--- config.mk ---
export PLATFORM = ihp-sg13g2
export DESIGN_NAME = mandel_iter
export DESIGN_NICKNAME = d
export VERILOG_FILES = /design/src/rtl/mandel_iter.sv
export SDC_FILE = /design/constraint.sdc
export NUM_CORES = 2
export LEC_CHECK = 0
export BUFFER_PORTS_ARGS = -buffer_cell sg13g2_buf_2
export CORE_ASPECT_RATIO = 1.25
export CORE_MARGIN = 20
export CORE_UTILIZATION = 25
export CTS_CLUSTER_DIAMETER = 50
export DETAILED_ROUTE_END_ITERATION = 7
export PLACE_DENSITY = 0.43
export SKIP_LAST_GASP = 1
export SLEW_MARGIN = 20
export SYNTH_ARGS = -nofsm -noshare
export SYNTH_HDL_FRONTEND = slang
export SYNTH_SLANG_ARGS = --single-unit
--- constraint.sdc ---
create_clock -name clk -period 5.1 [get_ports clk]
set_input_delay 0.255 -clock clk [delete_from_list [all_inputs] [get_ports clk]]
set_output_delay 0.255 -clock clk [all_outputs]
set_load 0.02 [all_outputs]
--- src/rtl/mandel_iter.sv ---
// Mandelbrot escape-time engine: iterates z <- z^2 + c in signed 3.F fixed point, one step per clock.
// Optional periodicity early-out is enabled by defining MANDEL_PERIOD_CHECK_EN.
module mandel_iter #(
  parameter int BITS      = 16,
  parameter int ITER_BITS = 8
) (
  input  logic                 clk,
  input  logic                 rst,
  input  logic                 start,
  input  logic [BITS-1:0]      x0,
  input  logic [BITS-2:0]      y0,
  input  logic [ITER_BITS-1:0] max_iter,
  output logic                 ready,
  output logic                 done,
  output logic [ITER_BITS-1:0] iter,
  output logic                 escaped
);
  localparam int F = BITS - 3;
  localparam int W = 2 * BITS;
  localparam logic signed [W-1:0] FOUR = W'(4) << F;
  localparam logic signed [W-1:0] MAXV = (W'(1) << (BITS - 1)) - W'(1);
  localparam logic signed [W-1:0] MINV = -(W'(1) << (BITS - 1));

  typedef enum logic [1:0] {S_IDLE, S_ITER, S_DONE} state_t;

  state_t                  state_q, state_d;
  logic signed [BITS-1:0]  cx_q, cx_d, cy_q, cy_d, x_q, x_d, y_q, y_d;
  logic [ITER_BITS-1:0]    n_q, n_d, lim_q, lim_d, iter_q, iter_d;
  logic                    escaped_q, escaped_d, done_q, done_d, ready_q, ready_d;
`ifdef MANDEL_PERIOD_CHECK_EN
  logic signed [BITS-1:0]  px_q, px_d, py_q, py_d;
  logic                    n_pow2, cyc_hit;
`endif

  logic signed [W-1:0] xw, yw, cxw, cyw, xx, yy, xy, mag, nx, ny;
  logic                esc;

  function automatic logic signed [BITS-1:0] sat(input logic signed [W-1:0] v);
    if (v > MAXV)      sat = MAXV[BITS-1:0];
    else if (v < MINV) sat = MINV[BITS-1:0];
    else               sat = v[BITS-1:0];
  endfunction

  assign xw  = {{BITS{x_q[BITS-1]}}, x_q};
  assign yw  = {{BITS{y_q[BITS-1]}}, y_q};
  assign cxw = {{BITS{cx_q[BITS-1]}}, cx_q};
  assign cyw = {{BITS{cy_q[BITS-1]}}, cy_q};
  assign xx  = (xw * xw) >>> F;
  assign yy  = (yw * yw) >>> F;
  assign xy  = (xw * yw) >>> F;
  assign mag = xx + yy;
  assign esc = (mag >= FOUR);
  assign nx  = xx - yy + cxw;
  assign ny  = (xy <<< 1) + cyw;

`ifdef MANDEL_PERIOD_CHECK_EN
  assign n_pow2  = (n_q != '0) && ((n_q & (n_q - 1'b1)) == '0);
  assign cyc_hit = (n_q != '0) && (x_q == px_q) && (y_q == py_q);
`endif

  always_comb begin
    state_d   = state_q;
    cx_d      = cx_q;
    cy_d      = cy_q;
    x_d       = x_q;
    y_d       = y_q;
    n_d       = n_q;
    lim_d     = lim_q;
    iter_d    = iter_q;
    escaped_d = escaped_q;
    done_d    = 1'b0;
    ready_d   = ready_q;
`ifdef MANDEL_PERIOD_CHECK_EN
    px_d      = px_q;
    py_d      = py_q;
`endif
    case (state_q)
      S_IDLE: begin
        ready_d = 1'b1;
        if (start) begin
          cx_d    = x0;
          cy_d    = {y0[BITS-2], y0};
          lim_d   = max_iter;
          x_d     = '0;
          y_d     = '0;
          n_d     = '0;
`ifdef MANDEL_PERIOD_CHECK_EN
          px_d    = '0;
          py_d    = '0;
`endif
          ready_d = 1'b0;
          state_d = S_ITER;
        end
      end
      S_ITER: begin
        if (esc) begin
          iter_d    = n_q;
          escaped_d = 1'b1;
          done_d    = 1'b1;
          state_d   = S_DONE;
`ifdef MANDEL_PERIOD_CHECK_EN
        end else if (cyc_hit) begin
          iter_d    = lim_q;
          escaped_d = 1'b0;
          done_d    = 1'b1;
          state_d   = S_DONE;
`endif
        end else if (n_q == lim_q) begin
          iter_d    = lim_q;
          escaped_d = 1'b0;
          done_d    = 1'b1;
          state_d   = S_DONE;
        end else begin
          x_d = sat(nx);
          y_d = sat(ny);
          n_d = n_q + 1'b1;
`ifdef MANDEL_PERIOD_CHECK_EN
          // Checkpoint holds the pre-step point so later orbits can be compared to it.
          if (n_pow2) begin
            px_d = x_q;
            py_d = y_q;
          end
`endif
        end
      end
      S_DONE: begin
        ready_d = 1'b1;
        state_d = S_IDLE;
      end
      default: begin
        ready_d = 1'b1;
        state_d = S_IDLE;
      end
    endcase
  end

  always_ff @(posedge clk or posedge rst) begin
    if (rst) begin
      state_q   <= S_IDLE;
      cx_q      <= '0;
      cy_q      <= '0;
      x_q       <= '0;
      y_q       <= '0;
      n_q       <= '0;
      lim_q     <= '0;
      iter_q    <= '0;
      escaped_q <= 1'b0;
      done_q    <= 1'b0;
      ready_q   <= 1'b1;
`ifdef MANDEL_PERIOD_CHECK_EN
      px_q      <= '0;
      py_q      <= '0;
`endif
    end else begin
      state_q   <= state_d;
      cx_q      <= cx_d;
      cy_q      <= cy_d;
      x_q       <= x_d;
      y_q       <= y_d;
      n_q       <= n_d;
      lim_q     <= lim_d;
      iter_q    <= iter_d;
      escaped_q <= escaped_d;
      done_q    <= done_d;
      ready_q   <= ready_d;
`ifdef MANDEL_PERIOD_CHECK_EN
      px_q      <= px_d;
      py_q      <= py_d;
`endif
    end
  end

  assign ready   = ready_q;
  assign done    = done_q;
  assign iter    = iter_q;
  assign escaped = escaped_q;
endmodule

==> load_flow_metrics.sql <==
INSERT INTO impl_metrics (metric_group, metric, value, unit) VALUES
('synthesis', 'ys_seq_area_share', '5.04', '%'),
('clock_tree', 'worst_skew_pair_later_pin_latency', '0.26', 'ns'),
('final_layout', 'multi_input_area', '71900', 'um^2'),
('clock_tree', 'cts_made_buffers', '17', ''),
('critical_path', 'worst-path-max-fanout', '6', ''),
('timing', 'clock.fmax', '166', 'MHz'),
('routing', 'avgViaCountPerCell', '5.70', ''),
('floorplanning', 'nWellTaps', '0', ''),
('final_layout', 'final_nets', '11000', ''),
('timing', 'slew_headroom', '80.4', '%'),
('timing', 'rsz0062_at_grt', 'true', ''),
('floorplanning', 'core_region_area', '355000', 'um^2'),
('place', 'dp.final_hpwl', '234000', 'um'),
('floorplanning', 'die_height', '708', 'um'),
('place', 'io_buffers', '52', ''),
('timing', 'final.min_clock_period', '6.01', 'ns'),
('routing', 'detail_route.wirelength', '269000', 'um'),
('critical_path', 'critPathMaxStageDelay', '0.22', 'ns'),
('clock_tree', 'cts_max_level', '4', ''),
('timing', 'clock_skew', '0.0326', 'ns'),
('floorplanning', 'core.rowCount', '176', ''),
('critical_path', 'cpMostUsedCell', 'sg13g2_o21ai_1', ''),
('critical_path', 'timing.setup.critical_path_class', 'reg2reg', ''),
('final_layout', 'insertedDiodeCount', '0', ''),
('timing', 'post-route-period-util', '118', '%'),
('final_layout', 'synthToLayoutAreaGrowth', '24.5', '%'),
('timing', 'hold_viol_final', '0', ''),
('timing', 'tightestPinTransition', '0.491', 'ns'),
('clock_tree', 'clock_pin_slew_worst_setup_and_hold_paths', '0.03', 'ns'),
('clock_tree', 'tritoncts', 'built', ''),
('global_route', 'grt_overflow', '0', ''),
('routing', 'drt.antenna.violating_nets', '0', ''),
('global_route', 'grt_pass1_wl', '405000', 'um'),
('routing', 'drt_iter0_markers', '3336', ''),
('synthesis', 'netlist-cell-type-count', '41', ''),
('floorplanning', 'num_io_pins', '53', ''),
('floorplanning', 'die_w', '575', 'um'),
('routing', 'drt-wirelength-per-cell', '24.6', 'um'),
('global_route', 'grtUsageTotal', '8.24', '%'),
('synthesis', 'synthesis.nets', '8300', ''),
('synthesis', 'yosys_register_bits', '92', ''),
('floorplanning', 'initial_core_util', '25.1', '%'),
('global_route', 'grt_antenna_before_repair', '4', ''),
('global_route', 'grt_start_max_net_pins', '17', ''),
('critical_path', 'worst_setup_path_end_kind', 'flip-flop', ''),
('hold_path', 'timing.hold.worst.class', 'in2reg', ''),
('clock_tree', 'cts-root-to-sink-buffers', '2', ''),
('run_status', 'violations_in_the_final_reports', 'max-fanout violations, negative setup slack', ''),
('clock_tree', 'clock-root-buffer', 'sg13g2_buf_16', ''),
('routing', 'num_vias', '62400', ''),
('timing', 'drv_fanout', '1', ''),
('critical_path', 'worstPathBufferInverterCount', '13', ''),
('run_status', 'outcome', 'finished with violations', ''),
('clock_tree', 'clock_sink_count', '92', ''),
('critical_path', 'cp_data_required_time', '5.22', 'ns'),
('timing', 'post-route-worst-setup-slack', '-0.913', 'ns'),
('critical_path', 'worst-endpoint-arrival', '6.14', 'ns'),
('synthesis', 'ys_dominant_reg_cell', 'sg13g2_dfrbpq_1', ''),
('critical_path', 'worst_path_max_delay_cell', 'sg13g2_a221oi_1', ''),
('routing', 'first_pass_iters', '5', ''),
('flow_run', 'maxCapViolations', '0', ''),
('timing', 'final-setup-viol-count', '51', ''),
('global_route', 'first_global_vias', '60500', ''),
('timing', 'finalMaxSlewViolations', '0', ''),
('final_layout', 'sequential_cell_area', '4530', 'um^2'),
('synthesis', 'yosys_warnings', '1', ''),
('timing', 'fin_tns_setup', '-32.79', 'ns'),
('critical_path', 'startpoint_class', 'flip-flop', ''),
('final_layout', 'drive_above_1_share', '9.18', '%'),
('synthesis', 'mappedNetlistArea', '89400', 'um^2'),
('place', 'gp_congestion', '0.484', ''),
('routing', 'route.detailed.drc', '0', ''),
('synthesis', 'postSynthAreaPerCell', '10.8', 'um^2'),
('final_layout', 'fillerInstances', '25100', ''),
('critical_path', 'cpLargestDelayFamily', 'compound AO/OA/AOI/OAI gates', ''),
('floorplanning', 'die-area', '407000', 'um^2'),
('synthesis', 'netlist_instances', '8258', '');
[cell usage after synthesis (3+ instances only)]
| cell type | n | area share [%] |
|---|---|---|
| sg13g2_a21o_1 | 227 | 3.2 |
| sg13g2_a21oi_1 | 562 | 5.7 |
| sg13g2_a21oi_2 | 19 | 0.31 |
| sg13g2_a221oi_1 | 142 | 2.3 |
| sg13g2_a22oi_1 | 218 | 2.6 |
| sg13g2_and2_1 | 253 | 2.6 |
| sg13g2_and3_1 | 60 | 0.85 |
| sg13g2_and3_2 | 4 | 0.057 |
| sg13g2_and4_1 | 38 | 0.62 |
| sg13g2_buf_1 | 610 | 5.0 |
| sg13g2_buf_16 | 10 | 0.51 |
| sg13g2_buf_2 | 282 | 2.9 |
| sg13g2_buf_4 | 119 | 1.9 |
| sg13g2_buf_8 | 133 | 3.5 |
| sg13g2_dfrbpq_1 | 92 | 5.0 |
| sg13g2_inv_1 | 229 | 1.4 |
| sg13g2_inv_2 | 9 | 0.073 |
| sg13g2_mux2_1 | 162 | 3.3 |
| sg13g2_nand2_1 | 1055 | 8.6 |
| sg13g2_nand2_2 | 12 | 0.15 |
| sg13g2_nand2b_1 | 175 | 1.8 |
| sg13g2_nand3_1 | 206 | 2.1 |
| sg13g2_nand3b_1 | 53 | 0.75 |
| sg13g2_nand4_1 | 112 | 1.4 |
| sg13g2_nor2_1 | 602 | 4.9 |
| sg13g2_nor2_2 | 8 | 0.097 |
| sg13g2_nor2b_1 | 121 | 1.2 |
| sg13g2_nor2b_2 | 3 | 0.043 |
| sg13g2_nor3_1 | 156 | 1.6 |
| sg13g2_nor3_2 | 6 | 0.11 |
| sg13g2_nor4_1 | 47 | 0.57 |
| sg13g2_nor4_2 | 9 | 0.22 |
| sg13g2_o21ai_1 | 856 | 8.7 |
| sg13g2_or2_1 | 161 | 1.6 |
| sg13g2_or3_1 | 56 | 0.80 |
| sg13g2_or4_1 | 19 | 0.31 |
| sg13g2_xnor2_1 | 1046 | 17 |
| sg13g2_xor2_1 | 383 | 6.2 |
[worst register-to-register path, delay by kind of cell, from the launching register on]
kind	cells	stage delay, ns
buffers and inverters	13	1.48
XOR/XNOR	3	0.38
AO/OA/AOI/OAI	20	2.62
AND/OR/NAND/NOR	8	0.92
multiplexers	2	0.32
flip-flops	1	0.21
[flip-flops by register name, indices dropped and copies added, names as in the netlist]
| register | count |
|---|---|
| n_q | 8 |
| x_q | 16 |
| y_q | 16 |
| ready | 1 |
| lim_q | 8 |
| cy_q | 15 |
| iter | 8 |
| escaped | 1 |
| state_q | 2 |
| cx_q | 16 |
| done | 1 |
[layout by cell type, fill, tap and decap left out, types with 16 or more instances in the layout]
master           count
sg13g2_buf_16       29
sg13g2_a21o_1      223
sg13g2_nand3_1     206
sg13g2_nor3_2       16
sg13g2_dfrbpq_1     77
sg13g2_and2_1      249
sg13g2_nand3b_1     53
sg13g2_a221oi_1    142
sg13g2_nand2_1    1028
sg13g2_nor4_1       34
sg13g2_buf_4       116
sg13g2_buf_8       176
sg13g2_a22oi_1     218
sg13g2_nor3_1      146
sg13g2_xnor2_1    1046
sg13g2_or2_1       160
sg13g2_mux2_1      161
sg13g2_buf_2       472
sg13g2_or4_1        19
sg13g2_and4_1       38
sg13g2_a21oi_2      67
sg13g2_nand2b_1    174
sg13g2_nor2_1      595
sg13g2_or3_1        56
sg13g2_o21ai_1     856
sg13g2_nor2b_1     116
sg13g2_nand2_2      39
sg13g2_buf_1      3041
sg13g2_nand4_1     112
sg13g2_inv_1       230
sg13g2_xor2_1      383
sg13g2_nor4_2       22
sg13g2_a21oi_1     514
sg13g2_and3_1       60
[cells by family (layout without fill, tap and decap cells)]
| kind of cell | after synthesis | after routing | synth area share [%] |
|---|---|---|---|
| and+or+nand+nor | 3158 | 3158 | 30.3 |
| AOI/OAI and AO/OA | 2025 | 2025 | 22.9 |
| xor gates and xnor gates | 1429 | 1429 | 23.2 |
| buffers and inverters | 1392 | 4076 | 15.2 |
| muxes | 162 | 162 | 3.29 |
| DFF | 92 | 92 | 5.04 |
[area by class of cell]
cell class,instances,share of cell area (%)
clock buffer,17,0.693
clock inverter,4,0.0196
inverter,238,1.18
multi-input combinational,6774,64.6
sequential,92,4.08
timing repair buffer,3817,29.4
[metrics by stage]
stage / util [%] / cell area, um^2 / setup WS (ns) / hold WS, ns / instances
floorplan: - / 89600 / -0.318 / 0.292 / 8258
global placement: 30.1 / 107000 / -1.07 / 0.286 / 10600
detailed placement: 30.1 / 107000 / -1.12 / 0.299 / 10600
CTS: 31.1 / 110000 / -0.716 / 0.110 / 10900
global route: 31.3 / 111000 / -1.32 / 0.0490 / 10900
finish: 31.3 / 111000 / -0.913 / 0.171 / 10900
[repair_timing]
action,4_1_cts,5_1_grt
cloned,0,0
gates resized for setup,197,79
hold buffers,0,0
pin swaps,263,140
endpoints found under the setup margin,52,52
setup buffers,219,68
[final timing paths]
path	from	cells after the start	slack [ns]	end
worst min-delay path	x0[10]	3	0.17	cx_q[10]
worst min register to register	ready	1	0.31	ready
worst max-delay path	y_q[4]	46	-0.91	x_q[6]
min in group asynchronous	rst	2	0.36	cx_q[0]
max in group asynchronous	rst	6	3.49	cy_q[12]
worst max register to register	y_q[4]	46	-0.91	x_q[6]
[layer usage]
layer	vias to the layer above	share of wire, %	track usage [%]	routed length [um]
Metal5	-	0.079	0.0116	212
Metal4	16	4.9	0.360	13200
Metal3	1693	43	13.2	116000
Metal2	27900	52	20.0	140000
Metal1	32700	-	-	-
Power is not shown: default switching activity piles up to over one toggle a cycle in this logic, so the estimate is an artifact.
